File: src/rtl/alu_pipe.sv
// alu_pipe: pipelined integer ALU with valid/ready handshakes on both sides.
// Results, {N,V,C,Z} flags and an illegal-opcode error emerge STAGES cycles after accept.
`timescale 1ns/1ps
module alu_pipe #(
    parameter int WIDTH  = 8,
    parameter int STAGES = 2
) (
    input  logic             clk,
    input  logic             rst_n,
    input  logic             in_valid,
    output logic             in_ready,
    input  logic [WIDTH-1:0] a,
    input  logic [WIDTH-1:0] b,
    input  logic [3:0]       op,
    output logic             out_valid,
    input  logic             out_ready,
    output logic [WIDTH-1:0] result,
    output logic [3:0]       flags,
    output logic             err,
    output logic [15:0]      ops_done
);
    localparam int S = $clog2(WIDTH);

    typedef enum logic [3:0] {
        OP_ADD  = 4'd0,
        OP_SUB  = 4'd1,
        OP_AND  = 4'd2,
        OP_OR   = 4'd3,
        OP_XOR  = 4'd4,
        OP_SHL  = 4'd5,
        OP_SHR  = 4'd6,
        OP_SRA  = 4'd7,
        OP_SLT  = 4'd8,
        OP_SLTU = 4'd9
    } op_e;

    typedef struct packed {
        logic             valid;
        logic [WIDTH-1:0] result;
        logic [3:0]       flags;   // {N, V, C, Z}
        logic             err;
    } beat_t;

    beat_t          stage_q [STAGES];   // element 0 is stage 1
    beat_t          compute;
    logic           adv;
    logic           accept;
    logic [WIDTH:0] sum;
    logic [WIDTH:0] diff;
    logic [S-1:0]   shamt;
    logic           carry;
    logic           ovf;

    // The extra top bit of sum is the carry-out; for diff it is the borrow (a < b unsigned).
    assign sum   = {1'b0, a} + {1'b0, b};
    assign diff  = {1'b0, a} - {1'b0, b};
    assign shamt = b[S-1:0];

    // Stalls are driven only by the last stage, so in_ready never sees in_valid or data.
    assign adv      = !stage_q[STAGES-1].valid || out_ready;
    assign in_ready = adv;
    assign accept   = in_valid && adv;

    // NOTE: every variable written here gets a default first so no latch is inferred.
    always_comb begin
        compute       = '0;
        compute.valid = accept;
        carry         = 1'b0;
        ovf           = 1'b0;
        case (op_e'(op))
            OP_ADD: begin
                compute.result = sum[WIDTH-1:0];
                carry          = sum[WIDTH];
                ovf            = (a[WIDTH-1] == b[WIDTH-1]) && (sum[WIDTH-1] != a[WIDTH-1]);
            end
            OP_SUB: begin
                compute.result = diff[WIDTH-1:0];
                carry          = diff[WIDTH];
                ovf            = (a[WIDTH-1] != b[WIDTH-1]) && (diff[WIDTH-1] != a[WIDTH-1]);
            end
            OP_AND:  compute.result = a & b;
            OP_OR:   compute.result = a | b;
            OP_XOR:  compute.result = a ^ b;
            OP_SHL:  compute.result = a << shamt;
            OP_SHR:  compute.result = a >> shamt;
            OP_SRA:  compute.result = $unsigned($signed(a) >>> shamt);
            OP_SLT:  compute.result = {{(WIDTH-1){1'b0}}, ($signed(a) < $signed(b))};
            OP_SLTU: compute.result = {{(WIDTH-1){1'b0}}, (a < b)};
            default: compute.err    = 1'b1;
        endcase
        if (!compute.err) begin
            compute.flags = {compute.result[WIDTH-1], ovf, carry, (compute.result == '0)};
        end
    end

    // NOTE: data fields are reset along with the valids because result/flags/err
    // are visible outputs that must read zero out of reset.
    always_ff @(posedge clk or negedge rst_n) begin
        if (!rst_n) begin
            for (int i = 0; i < STAGES; i++) begin
                stage_q[i] <= '0;
            end
        end else if (adv) begin
            // NOTE: non-blocking assignment lets every stage read its predecessor's old value.
            stage_q[0] <= compute;
            for (int i = STAGES - 1; i > 0; i--) begin
                stage_q[i] <= stage_q[i-1];
            end
        end
    end

    always_ff @(posedge clk or negedge rst_n) begin
        if (!rst_n) begin
            ops_done <= '0;
        end else if (out_valid && out_ready && (ops_done != 16'hFFFF)) begin
            ops_done <= ops_done + 16'd1;
        end
    end

    assign out_valid = stage_q[STAGES-1].valid;
    assign result    = stage_q[STAGES-1].result;
    assign flags     = stage_q[STAGES-1].flags;
    assign err       = stage_q[STAGES-1].err;

endmodule

File: config.mk
export PLATFORM = ihp-sg13g2
export DESIGN_NAME = alu_pipe
export DESIGN_NICKNAME = d
export VERILOG_FILES = /design/src/rtl/alu_pipe.sv
export SDC_FILE = /design/constraint.sdc
export NUM_CORES = 1
export LEC_CHECK = 0
export BUFFER_PORTS_ARGS = -buffer_cell sg13g2_buf_4
export CORE_MARGIN = 22
export CORE_UTILIZATION = 58
export CTS_CLUSTER_DIAMETER = 80
export DETAILED_ROUTE_END_ITERATION = 6
export HOLD_SLACK_MARGIN = 0.02
export PLACE_DENSITY = 0.76
export SLEW_MARGIN = 20
export SYNTH_ARGS = -nofsm -noshare
export SYNTH_HDL_FRONTEND = slang
export SYNTH_SLANG_ARGS = --single-unit
File: constraint.sdc
create_clock -name clk -period 4.05 [get_ports clk]
set_input_delay 0.81 -clock clk [delete_from_list [all_inputs] [get_ports clk]]
set_output_delay 0.81 -clock clk [all_outputs]
set_load 0.005 [all_outputs]
==> results.json, run 1 <==
{
  "cts_resized": 0,
  "placed_cell_area_um2": 7519,
  "synth_area_leader_cell": "dfrbpq_1",
  "synth_cells": 534,
  "internal-power_mw": 0.8842,
  "finalHoldViolCount": 0,
  "numPlacedInstances": 573,
  "finalNonFillerCells": 588,
  "yosysSeqAreaShare_pct": 29.66,
  "final_antenna_net_count": 0,
  "drive_above_1_share_pct": 11.39,
  "viasPerCell": 6.801,
  "p_leak_nw": 279.6,
  "ys_ff_latch": 42,
  "ctsHoldBuffers": 0,
  "grt.total_usage_pct": 8.585,
  "insertion_delay_ps": 220,
  "dieWidth_um": 153.4,
  "cp_max_fo": 8,
  "slowest_stage": "buf_1",
  "die_y_um": 153.4,
  "setup_ws_ps": 1433,
  "drv_fanout": 0,
  "preCtsSetupSlack_ps": 1225,
  "dr.pass1.iters": 5,
  "fin_skew_ps": 2.923,
  "yosysWarnings": 1,
  "syn2layout_area_growth_pct": 10.75,
  "wl_per_cell_um": 25.55,
  "p_sw_share_pct": 23.06,
  "io_pins": 55,
  "final_area_um2": 7682,
  "grt_max_degree": 9,
  "hold_path_class": "reg2reg",
  "coreArea_um2": 11530,
  "p_seq_share_pct": 59.7,
  "timing.rr.start": "ops_done[3]$_DFFE_PN0P_",
  "fmax_mhz": 382.1,
  "maxSlewViolCount": 0,
  "remaining_drc_errors": 0,
  "cts_setup_buffers": 0,
  "critPathLaunchType": "primary input",
  "netlist_area_um2": 6936,
  "fin_setup_tns_ps": 0,
  "ys.flop_type": "dfrbpq_1",
  "crit_start": "b[0]",
  "slew_headroom_pct": 82.64,
  "synth_top_area_share_pct": 29.66,
  "cts_tree": "built",
  "cts.sinks": 42,
  "r2r_end": "ops_done[5]$_DFFE_PN0P_",
  "io_buffers": 54,
  "grt_pass1_wl_um": 23880,
  "start_util_pct": 60.15,
  "max-cap-violations": 0,
  "powerDensity_nw_per_um2": 149.6,
  "avgSynthCellArea_um2": 12.99,
  "rsz0062_at_grt": "no",
  "worstPathRequired_ps": 4140,
  "clockBufferDepth": 2,
  "layout.nets": 608,
  "dpl.hpwl_um": 12230,
  "hold_end": "out_valid$_DFFE_PN0P_",
  "die_area_um2": 23520,
  "endpoint_kind": "flip-flop",
  "pwr-share-comb_pct": 25.1,
  "synth_cell_types": 34,
  "synth_nets": 558,
  "vias": 3999,
  "clk_pin_slew_ps": 40,
  "num_rows": 28,
  "worst_pin_slew_ps": 435.2,
  "synth_area_leaders": "dfrbpq_1 30%, o21ai_1 7.3%, mux2_1 6.0%",
  "critPathMaxStageDelay_ps": 230,
  "clockPowerShare_pct": 15.2,
  "num_antenna_cells": 0,
  "finalCritPeriodShare_pct": 64.61,
  "reg2regPathDepth": 8,
  "holdWs_ps": 287.9,
  "antenna_found_initial": 0,
  "crit_path_cell_trace": "buf_4, buf_1, buf_1, buf_1, mux2_1, mux2_1, a221oi_1, a22oi_1, nor4_1, and4_1, nand3_1, o21ai_1",
  "r2r_slack_ps": 2500,
  "cp_common_cell": "buf_1",
  "first_global_vias": 3812,
  "globalRoute.totalOverflow": 0,
  "switchingPower_mw": 0.2651,
  "min_period_ps": 2617,
  "wirelength_um": 15020,
  "arrival_ps": 2710,
  "ir_worst_vdd_v": 0.001978,
  "cts_buffers": 9,
  "status": "finished clean",
  "htreeDepth": 3,
  "hold_depth": 1,
  "root_buffer": "buf_4",
  "drt-initial-drc-count": 337,
  "criticalPathCategory": "in2reg",
  "nWellTaps": 0,
  "globalplace.congestion": 0.5177,
  "min-delay-start": "stage_q[27]$_DFFE_PN0P_",
  "setup_viol_count_final": 0
}
-- worst max path at each step --
stage	slack, ps	endpoint
2_1_floorplan	1900	stage_q[15]$_DFFE_PN0P_
3_3_place_gp	1300	stage_q[15]$_DFFE_PN0P_
3_5_place_dp	1220	stage_q[15]$_DFFE_PN0P_
4_1_cts	1450	stage_q[15]$_DFFE_PN0P_
5_1_grt	1280	stage_q[15]$_DFFE_PN0P_
6_report	1430	stage_q[15]$_DFFE_PN0P_
-- cells by family (layout without fill, tap and decap cells) --
kind of cell           Yosys count  count (layout)  synth area share [%]
multiplexers                    26              26                 7.665
AO/OA/AOI/OAI                  131             131                 19.14
buffers and inverters           86             140                 9.731
AND/OR/NAND/NOR                228             228                 29.40
flip-flops                      42              42                 29.66
XOR/XNOR                        21              21                 4.395
-- per-stage QoR --
step / util (%) / power (mW)
CTS: 66.61 / 1.156
detailed placement: 65.20 / 0.9818
global route: 66.61 / 1.205
global placement: 65.20 / 0.9730
floorplan: - / 0.8616
finish: 66.61 / 1.150
-- synthesized netlist by cell type, types with 2 or more instances --
master     n
and2_1    13
nor2b_1   12
a21oi_1   37
nor2_1    43
nand4_1   13
or4_1      3
mux4_1     3
a221oi_1  13
inv_1     23
buf_1     36
dfrbpq_1  42
and4_1     5
o21ai_1   56
xnor2_1   14
nor3_1    26
nand2b_1  19
buf_8      2
or2_1      7
and3_1     3
buf_2     21
xor2_1     7
buf_4      3
mux2_1    23
or3_1      6
nand2_1   48
nand3b_1   3
nand3_1   23
a22oi_1   12
a21o_1    13
-- layout by cell type (no fill, tap or decap), types with 7 or more instances in the layout --
master	count
o21ai_1	56
nor2_1	43
mux2_1	23
dfrbpq_1	42
nand4_1	13
nand3_1	23
nand2b_1	19
a22oi_1	12
xnor2_1	14
a21o_1	13
and2_1	13
a221oi_1	13
or2_1	7
xor2_1	7
a21oi_1	37
inv_1	29
nand2_1	48
nor3_1	26
nor2b_1	12
buf_1	47
buf_4	63
-- registers in the layout (all words and copies together) (netlist names) --
signal and flops:
err 1, flags 3, ops_done 16, out_valid 1, result 8, stage_q 13
-- worst max-delay path, delay by kind of cell --
family / cells / cell delay (ps)
simple gates: 3 / 470
mux: 2 / 350
buf+inv: 4 / 660
compound gates: 3 / 430
-- area by class of cell --
type | count | area [um^2]
Clock buffer | 9 | 130.6
Clock inverter | 6 | 32.66
Fill cell | 616 | 3850
Inverter | 24 | 132.5
Multi-Input combinational cell | 406 | 4204
Sequential cell | 42 | 2058
Timing Repair Buffer | 101 | 1125
-- metal layers --
metal   vias to the layer above  track usage (%)  routed length [um]
Metal1                     1988                -                   -
Metal5                        -                0                   3
Metal4                        2           0.4093                1195
Metal3                      199            12.42                6345
Metal2                     1810            22.82                7477
-- power groups by stage --
stage | Sequential (mW) | Clock [mW] | Combinational (mW)
final | 0.687 | 0.175 | 0.288
after global routing | 0.693 | 0.195 | 0.317
after CTS | 0.687 | 0.179 | 0.290
after detailed placement | 0.694 | 0 | 0.288
after global placement | 0.691 | 0 | 0.282
after floorplan | 0.682 | 0 | 0.179
Power figures use the tool's default switching activity.
==> run 2: changes to the inputs <==
--- a/config.mk
+++ b/config.mk
@@ -7,11 +7,11 @@
 export LEC_CHECK = 0
 export BUFFER_PORTS_ARGS = -buffer_cell sg13g2_buf_4
 export CORE_MARGIN = 22
-export CORE_UTILIZATION = 58
+export CORE_UTILIZATION = 54
 export CTS_CLUSTER_DIAMETER = 80
 export DETAILED_ROUTE_END_ITERATION = 6
 export HOLD_SLACK_MARGIN = 0.02
-export PLACE_DENSITY = 0.76
+export PLACE_DENSITY = 0.75
 export SLEW_MARGIN = 20
 export SYNTH_ARGS = -nofsm -noshare
 export SYNTH_HDL_FRONTEND = slang
==> constraint.sdc (replaced) <==
create_clock -name clk -period 2.15 [get_ports clk]
set_input_delay 0.43 -clock clk [delete_from_list [all_inputs] [get_ports clk]]
set_output_delay 0.43 -clock clk [all_outputs]
set_load 0.005 [all_outputs]
==> run 2 against run 1 <==
Against the previous run: critical path depth fell by 1; core utilization fell by 3.3 points; worst setup slack got worse by 1200 ps; routed wire length rose by 0.77%; critical path type unchanged; largest power group unchanged; highest routed layer is now Metal4.
==> results.json, run 2 (synthesized netlist as in run 1, its figures left out) <==
{
  "status": "finished clean",
  "ctsHoldBuffers": 0,
  "clockBufferDepth": 2,
  "setup_viol_count_final": 0,
  "worst_pin_slew_ps": 286.1,
  "cts_buffers": 9,
  "die_y_um": 157.3,
  "wl_metal4_um": 1071,
  "dr.pass1.iters": 7,
  "clk_pin_slew_ps": 40,
  "cp_max_fo": 7,
  "remaining_drc_errors": 0,
  "pwr-share-comb_pct": 25.5,
  "globalplace.congestion": 0.5413,
  "regMostFlops": "ops_done",
  "drv_fanout": 0,
  "num_rows": 29,
  "die_area_um2": 24750,
  "most-common-layout-cells": "63 x buf_4, 59 x buf_1, 56 x o21ai_1",
  "io_buffers": 54,
  "fmax_mhz": 515.2,
  "switchingPower_mw": 0.5098,
  "dieWidth_um": 157.3,
  "critPathLaunchType": "primary input",
  "start_util_pct": 56.10,
  "slowest_stage": "and4_1",
  "globalRoute.totalOverflow": 0,
  "drt-initial-drc-count": 254,
  "numPlacedInstances": 591,
  "fin_skew_ps": 2.851,
  "p_leak_nw": 320.7,
  "worstPathRequired_ps": 2250,
  "criticalPathCategory": "in2reg",
  "cts_setup_buffers": 0,
  "vias": 4091,
  "utilization_pct": 63.27,
  "htreeDepth": 3,
  "grt_pass1_wl_um": 24160,
  "insertion_delay_ps": 220,
  "finalHoldViolCount": 0,
  "wl_per_cell_um": 24.98,
  "final_area_um2": 7824,
  "crit_path_cell_trace": "buf_4, buf_1, buf_2, a21oi_1, mux2_1, a221oi_1, a22oi_1, nor4_1, and4_1, nand3_1, o21ai_1",
  "layout.nets": 626,
  "fin_setup_tns_ps": 0,
  "first_global_vias": 3859,
  "final_common_cell": "buf_4",
  "hold_path_class": "reg2reg",
  "wirelength_um": 15140,
  "syn2layout_area_growth_pct": 12.79,
  "cts.sinks": 42,
  "cts_resized": 0,
  "wl_metal3_um": 6755,
  "viasPerCell": 6.751,
  "io_pins": 55,
  "wl_metal2_um": 7311,
  "largest_register_ffs": 16,
  "p_sw_share_pct": 23.36,
  "critical_path_buf_inv_count": 3,
  "arrival_ps": 2040,
  "root_buffer": "buf_4",
  "finalCritPeriodShare_pct": 90.29,
  "coreArea_um2": 12370,
  "num_antenna_cells": 0,
  "drive_above_1_share_pct": 12.05,
  "powerDensity_nw_per_um2": 279.0,
  "finalNonFillerCells": 606,
  "ir_worst_vdd_v": 0.005267,
  "grt.total_usage_pct": 8.334,
  "maxSlewViolCount": 0,
  "grt_max_degree": 9,
  "critPathMaxStageDelay_ps": 200,
  "p_seq_share_pct": 59.2,
  "endpoint_kind": "flip-flop",
  "slew_headroom_pct": 88.59,
  "min_period_ps": 1941,
  "rsz0062_at_grt": "no",
  "cts_tree": "built",
  "placed_cell_area_um2": 7660,
  "antenna_found_initial": 0,
  "max-cap-violations": 0,
  "cp_top_family": "compound AO/OA/AOI/OAI gates",
  "power_mw": 2.183,
  "internal-power_mw": 1.673,
  "nWellTaps": 0,
  "final_antenna_net_count": 0,
  "dpl.hpwl_um": 12440,
  "clockPowerShare_pct": 15.2
}
-- run 2: worst paths after layout --
kind                                          from                       to  slack, ps  cells past startpoint
min in group asynchronous                    rst_n  ops_done[3]$_DFFE_PN0P_        400                      1
min reg2reg                stage_q[27]$_DFFE_PN0P_    out_valid$_DFFE_PN0P_        290                      1
max in group asynchronous                    rst_n    out_valid$_DFFE_PN0P_       1270                      3
max reg2reg                ops_done[3]$_DFFE_PN0P_  ops_done[5]$_DFFE_PN0P_        630                      8
min                        stage_q[27]$_DFFE_PN0P_    out_valid$_DFFE_PN0P_        290                      1
max                                           b[0]  stage_q[15]$_DFFE_PN0P_        210                     11
-- run 2: cell type report --
class | count | area (um^2)
clock buffer | 9 | 130.6
clock inverter | 6 | 32.66
fill | 691 | 4541
inverter | 24 | 132.5
multi-input combinational | 406 | 4204
sequential | 42 | 2058
timing repair buffer | 119 | 1266
-- run 2: power groups by stage --
stage | Sequential (mW) | Combinational, mW | Clock [mW]
finish | 1.29 | 0.557 | 0.333
global route | 1.30 | 0.609 | 0.367
CTS | 1.29 | 0.557 | 0.341
detailed placement | 1.31 | 0.554 | 0
global placement | 1.30 | 0.541 | 0
floorplan | 1.29 | 0.338 | 0
-- run 2: stage by stage --
stage	hold WS (ps)	worst slack, ps
floorplan	260.5	377.2
global placement	272.4	49.08
detailed placement	277.4	20.51
CTS	291.4	252.6
global route	299.2	118.9
finish	285.7	208.8
-- run 2: metal layers --
layer	part of all wire (%)	GRT usage (%)	vias to the layer above
Metal1	-	-	2026
Metal2	48	21.44	1867
Metal3	45	12.62	198
Metal4	7.1	0.4171	0
Metal5	0	0	-
==> run 3: changes to the inputs <==
--- a/config.mk
+++ b/config.mk
@@ -6,12 +6,15 @@
 export NUM_CORES = 1
 export LEC_CHECK = 0
 export BUFFER_PORTS_ARGS = -buffer_cell sg13g2_buf_4
+export CELL_PAD_IN_SITES_DETAIL_PLACEMENT = 1
+export CELL_PAD_IN_SITES_GLOBAL_PLACEMENT = 1
 export CORE_MARGIN = 22
-export CORE_UTILIZATION = 54
+export CORE_UTILIZATION = 41
 export CTS_CLUSTER_DIAMETER = 80
 export DETAILED_ROUTE_END_ITERATION = 6
+export GPL_TIMING_DRIVEN = 0
 export HOLD_SLACK_MARGIN = 0.02
-export PLACE_DENSITY = 0.75
+export PLACE_DENSITY = 0.74
 export SLEW_MARGIN = 20
 export SYNTH_ARGS = -nofsm -noshare
 export SYNTH_HDL_FRONTEND = slang
==> run 3 against run 2 <==
Against the previous run: register-to-register slack worse by 30 ps; cell count increased by 4.3%; power up 2.4%; via count increased by 1.2%; cell area rose by 3.0%; count of clock-buffer cells in the layout stayed put; routed wire length grew 23%; maximum frequency shrank 5.3%; non-clock buffer count grew 26; core utilization is 15 points lower; worst hold slack worse by 0.65 ps; sequential cell count unchanged; critical endpoint unchanged.
==> results.json, run 3 (synthesized netlist as in run 1, its figures left out) <==
{
  "status": "finished clean",
  "ctsHoldBuffers": 0,
  "endpoint_kind": "flip-flop",
  "io_pins": 55,
  "io_buffers": 41,
  "vias": 4140,
  "die_area_um2": 30300,
  "power_mw": 2.236,
  "worst_pin_slew_ps": 302.8,
  "preCtsSetupSlack_ps": -318.6,
  "die_y_um": 174.1,
  "maxSlewViolCount": 0,
  "fin_setup_tns_ps": 0,
  "setup_ws_ps": 99.62,
  "utilization_pct": 48.40,
  "viasPerCell": 6.551,
  "nWellTaps": 0,
  "setup_viol_count_final": 0,
  "dieWidth_um": 174.1,
  "wl_metal3_um": 8302,
  "remaining_drc_errors": 0,
  "crit_path_cell_trace": "buf_8, buf_2, buf_2, buf_2, mux4_1, o21ai_1, o21ai_1, nand4_1, nor4_2, and4_1, nand3_1, o21ai_1",
  "wl_per_cell_um": 29.55,
  "powerDensity_nw_per_um2": 277.4,
  "min_period_ps": 2050,
  "num_rows": 34,
  "coreArea_um2": 16660,
  "syn2layout_area_growth_pct": 16.22,
  "holdWs_ps": 285.0,
  "finalCritPeriodShare_pct": 95.37,
  "worstPathRequired_ps": 2250,
  "htreeDepth": 3,
  "max-cap-violations": 0,
  "final_common_cell": "buf_1",
  "final_antenna_net_count": 0,
  "p_leak_nw": 517.3,
  "ir_worst_vdd_v": 0.006466,
  "slowest_stage": "nor4_2",
  "wirelength_um": 18680,
  "grt_pass1_wl_um": 29240,
  "cts.sinks": 42,
  "dr.pass1.iters": 4,
  "globalRoute.totalOverflow": 0,
  "clockBufferDepth": 2,
  "wl_metal4_um": 829,
  "cts_buffers": 9,
  "critical_path_buf_inv_count": 4,
  "grt_max_degree": 9,
  "drive_above_1_share_pct": 15.03,
  "clk_pin_slew_ps": 40,
  "grt.total_usage_pct": 8.207,
  "regMostFlops": "ops_done",
  "critPathLaunchType": "primary input",
  "finalHoldViolCount": 0,
  "cp_top_family": "simple AND/OR/NAND/NOR gates",
  "root_buffer": "buf_4",
  "wl_metal2_um": 9544,
  "cts_tree": "built",
  "globalplace.congestion": 0.5168,
  "layout.nets": 652,
  "first_global_vias": 4368,
  "fin_skew_ps": 2.435,
  "most-common-layout-cells": "70 x buf_1, 56 x o21ai_1, 54 x buf_4",
  "fmax_mhz": 487.7,
  "highest_layer": "Metal4",
  "num_antenna_cells": 0,
  "hold_path_class": "reg2reg",
  "cp_max_fo": 8,
  "start_util_pct": 41.64,
  "dpl.hpwl_um": 15410,
  "drv_fanout": 0,
  "largest_register_ffs": 16,
  "critPathMaxStageDelay_ps": 250,
  "insertion_delay_ps": 220,
  "slew_headroom_pct": 87.92,
  "criticalPathCategory": "in2reg",
  "arrival_ps": 2150,
  "antenna_found_initial": 0,
  "drt-initial-drc-count": 219
}
==> run 3: changes by cell type in the layout (fill, tap and decap cells not counted), sizes merged <==
| cell | before | now |
|---|---|---|
| buf | 128 | 154 |
==> run 3: stage by stage <==
step                instances  instance area, um^2
finish                    632                 8061
global route              632                 8061
CTS                       630                 7987
detailed placement        614                 7815
global placement          575                 7532
floorplan                 534                 6936
==> run 3: what timing repair did <==
item | in CTS | in global routing
gates resized for setup | 1 | 14
pin swaps | 1 | 8
endpoints found under the setup margin | 1 | 3
setup buffers | 1 | 2
==> run 3: per-layer routing <==
layer,GRT usage [%],up-vias
Metal1,-,2080
Metal3,12.52,110
Metal4,0.2088,0
Metal5,0,-
Metal2,21.16,1950
==> run 3: report_power, final <==
part / internal, mW / switching (mW) / total [mW]
combinational: 0.309 / 0.302 / 0.611
clock: 0.162 / 0.173 / 0.335
sequential: 1.23 / 0.0647 / 1.29
==> run 3: area by class of cell <==
cell class | count | area (um^2)
Buffer | 62 | 542.5
Clock buffer | 9 | 130.6
Clock inverter | 6 | 32.66
Fill cell | 1243 | 8595
Inverter | 24 | 132.5
Multi-Input combinational cell | 406 | 4246
Sequential cell | 42 | 2058
Timing Repair Buffer | 83 | 919.9
==> run 3: worst paths after layout <==
check,start,to,slack (ps),cells after the start
min reg2reg,result[0]$_DFFE_PN0P_,result[0]$_DFFE_PN0P_,290,2
max in group asynchronous,rst_n,result[5]$_DFFE_PN0P_,1290,3
min in group asynchronous,rst_n,ops_done[4]$_DFFE_PN0P_,530,2
max,b[0],stage_q[15]$_DFFE_PN0P_,100,12
min,result[0]$_DFFE_PN0P_,result[0]$_DFFE_PN0P_,290,2
max reg2reg,ops_done[3]$_DFFE_PN0P_,ops_done[5]$_DFFE_PN0P_,600,9
==> run 3: worst min-delay path: stages (launching register included) <==
cell      delay (ps)
dfrbpq_1         180
nand2_1           40
o21ai_1           40
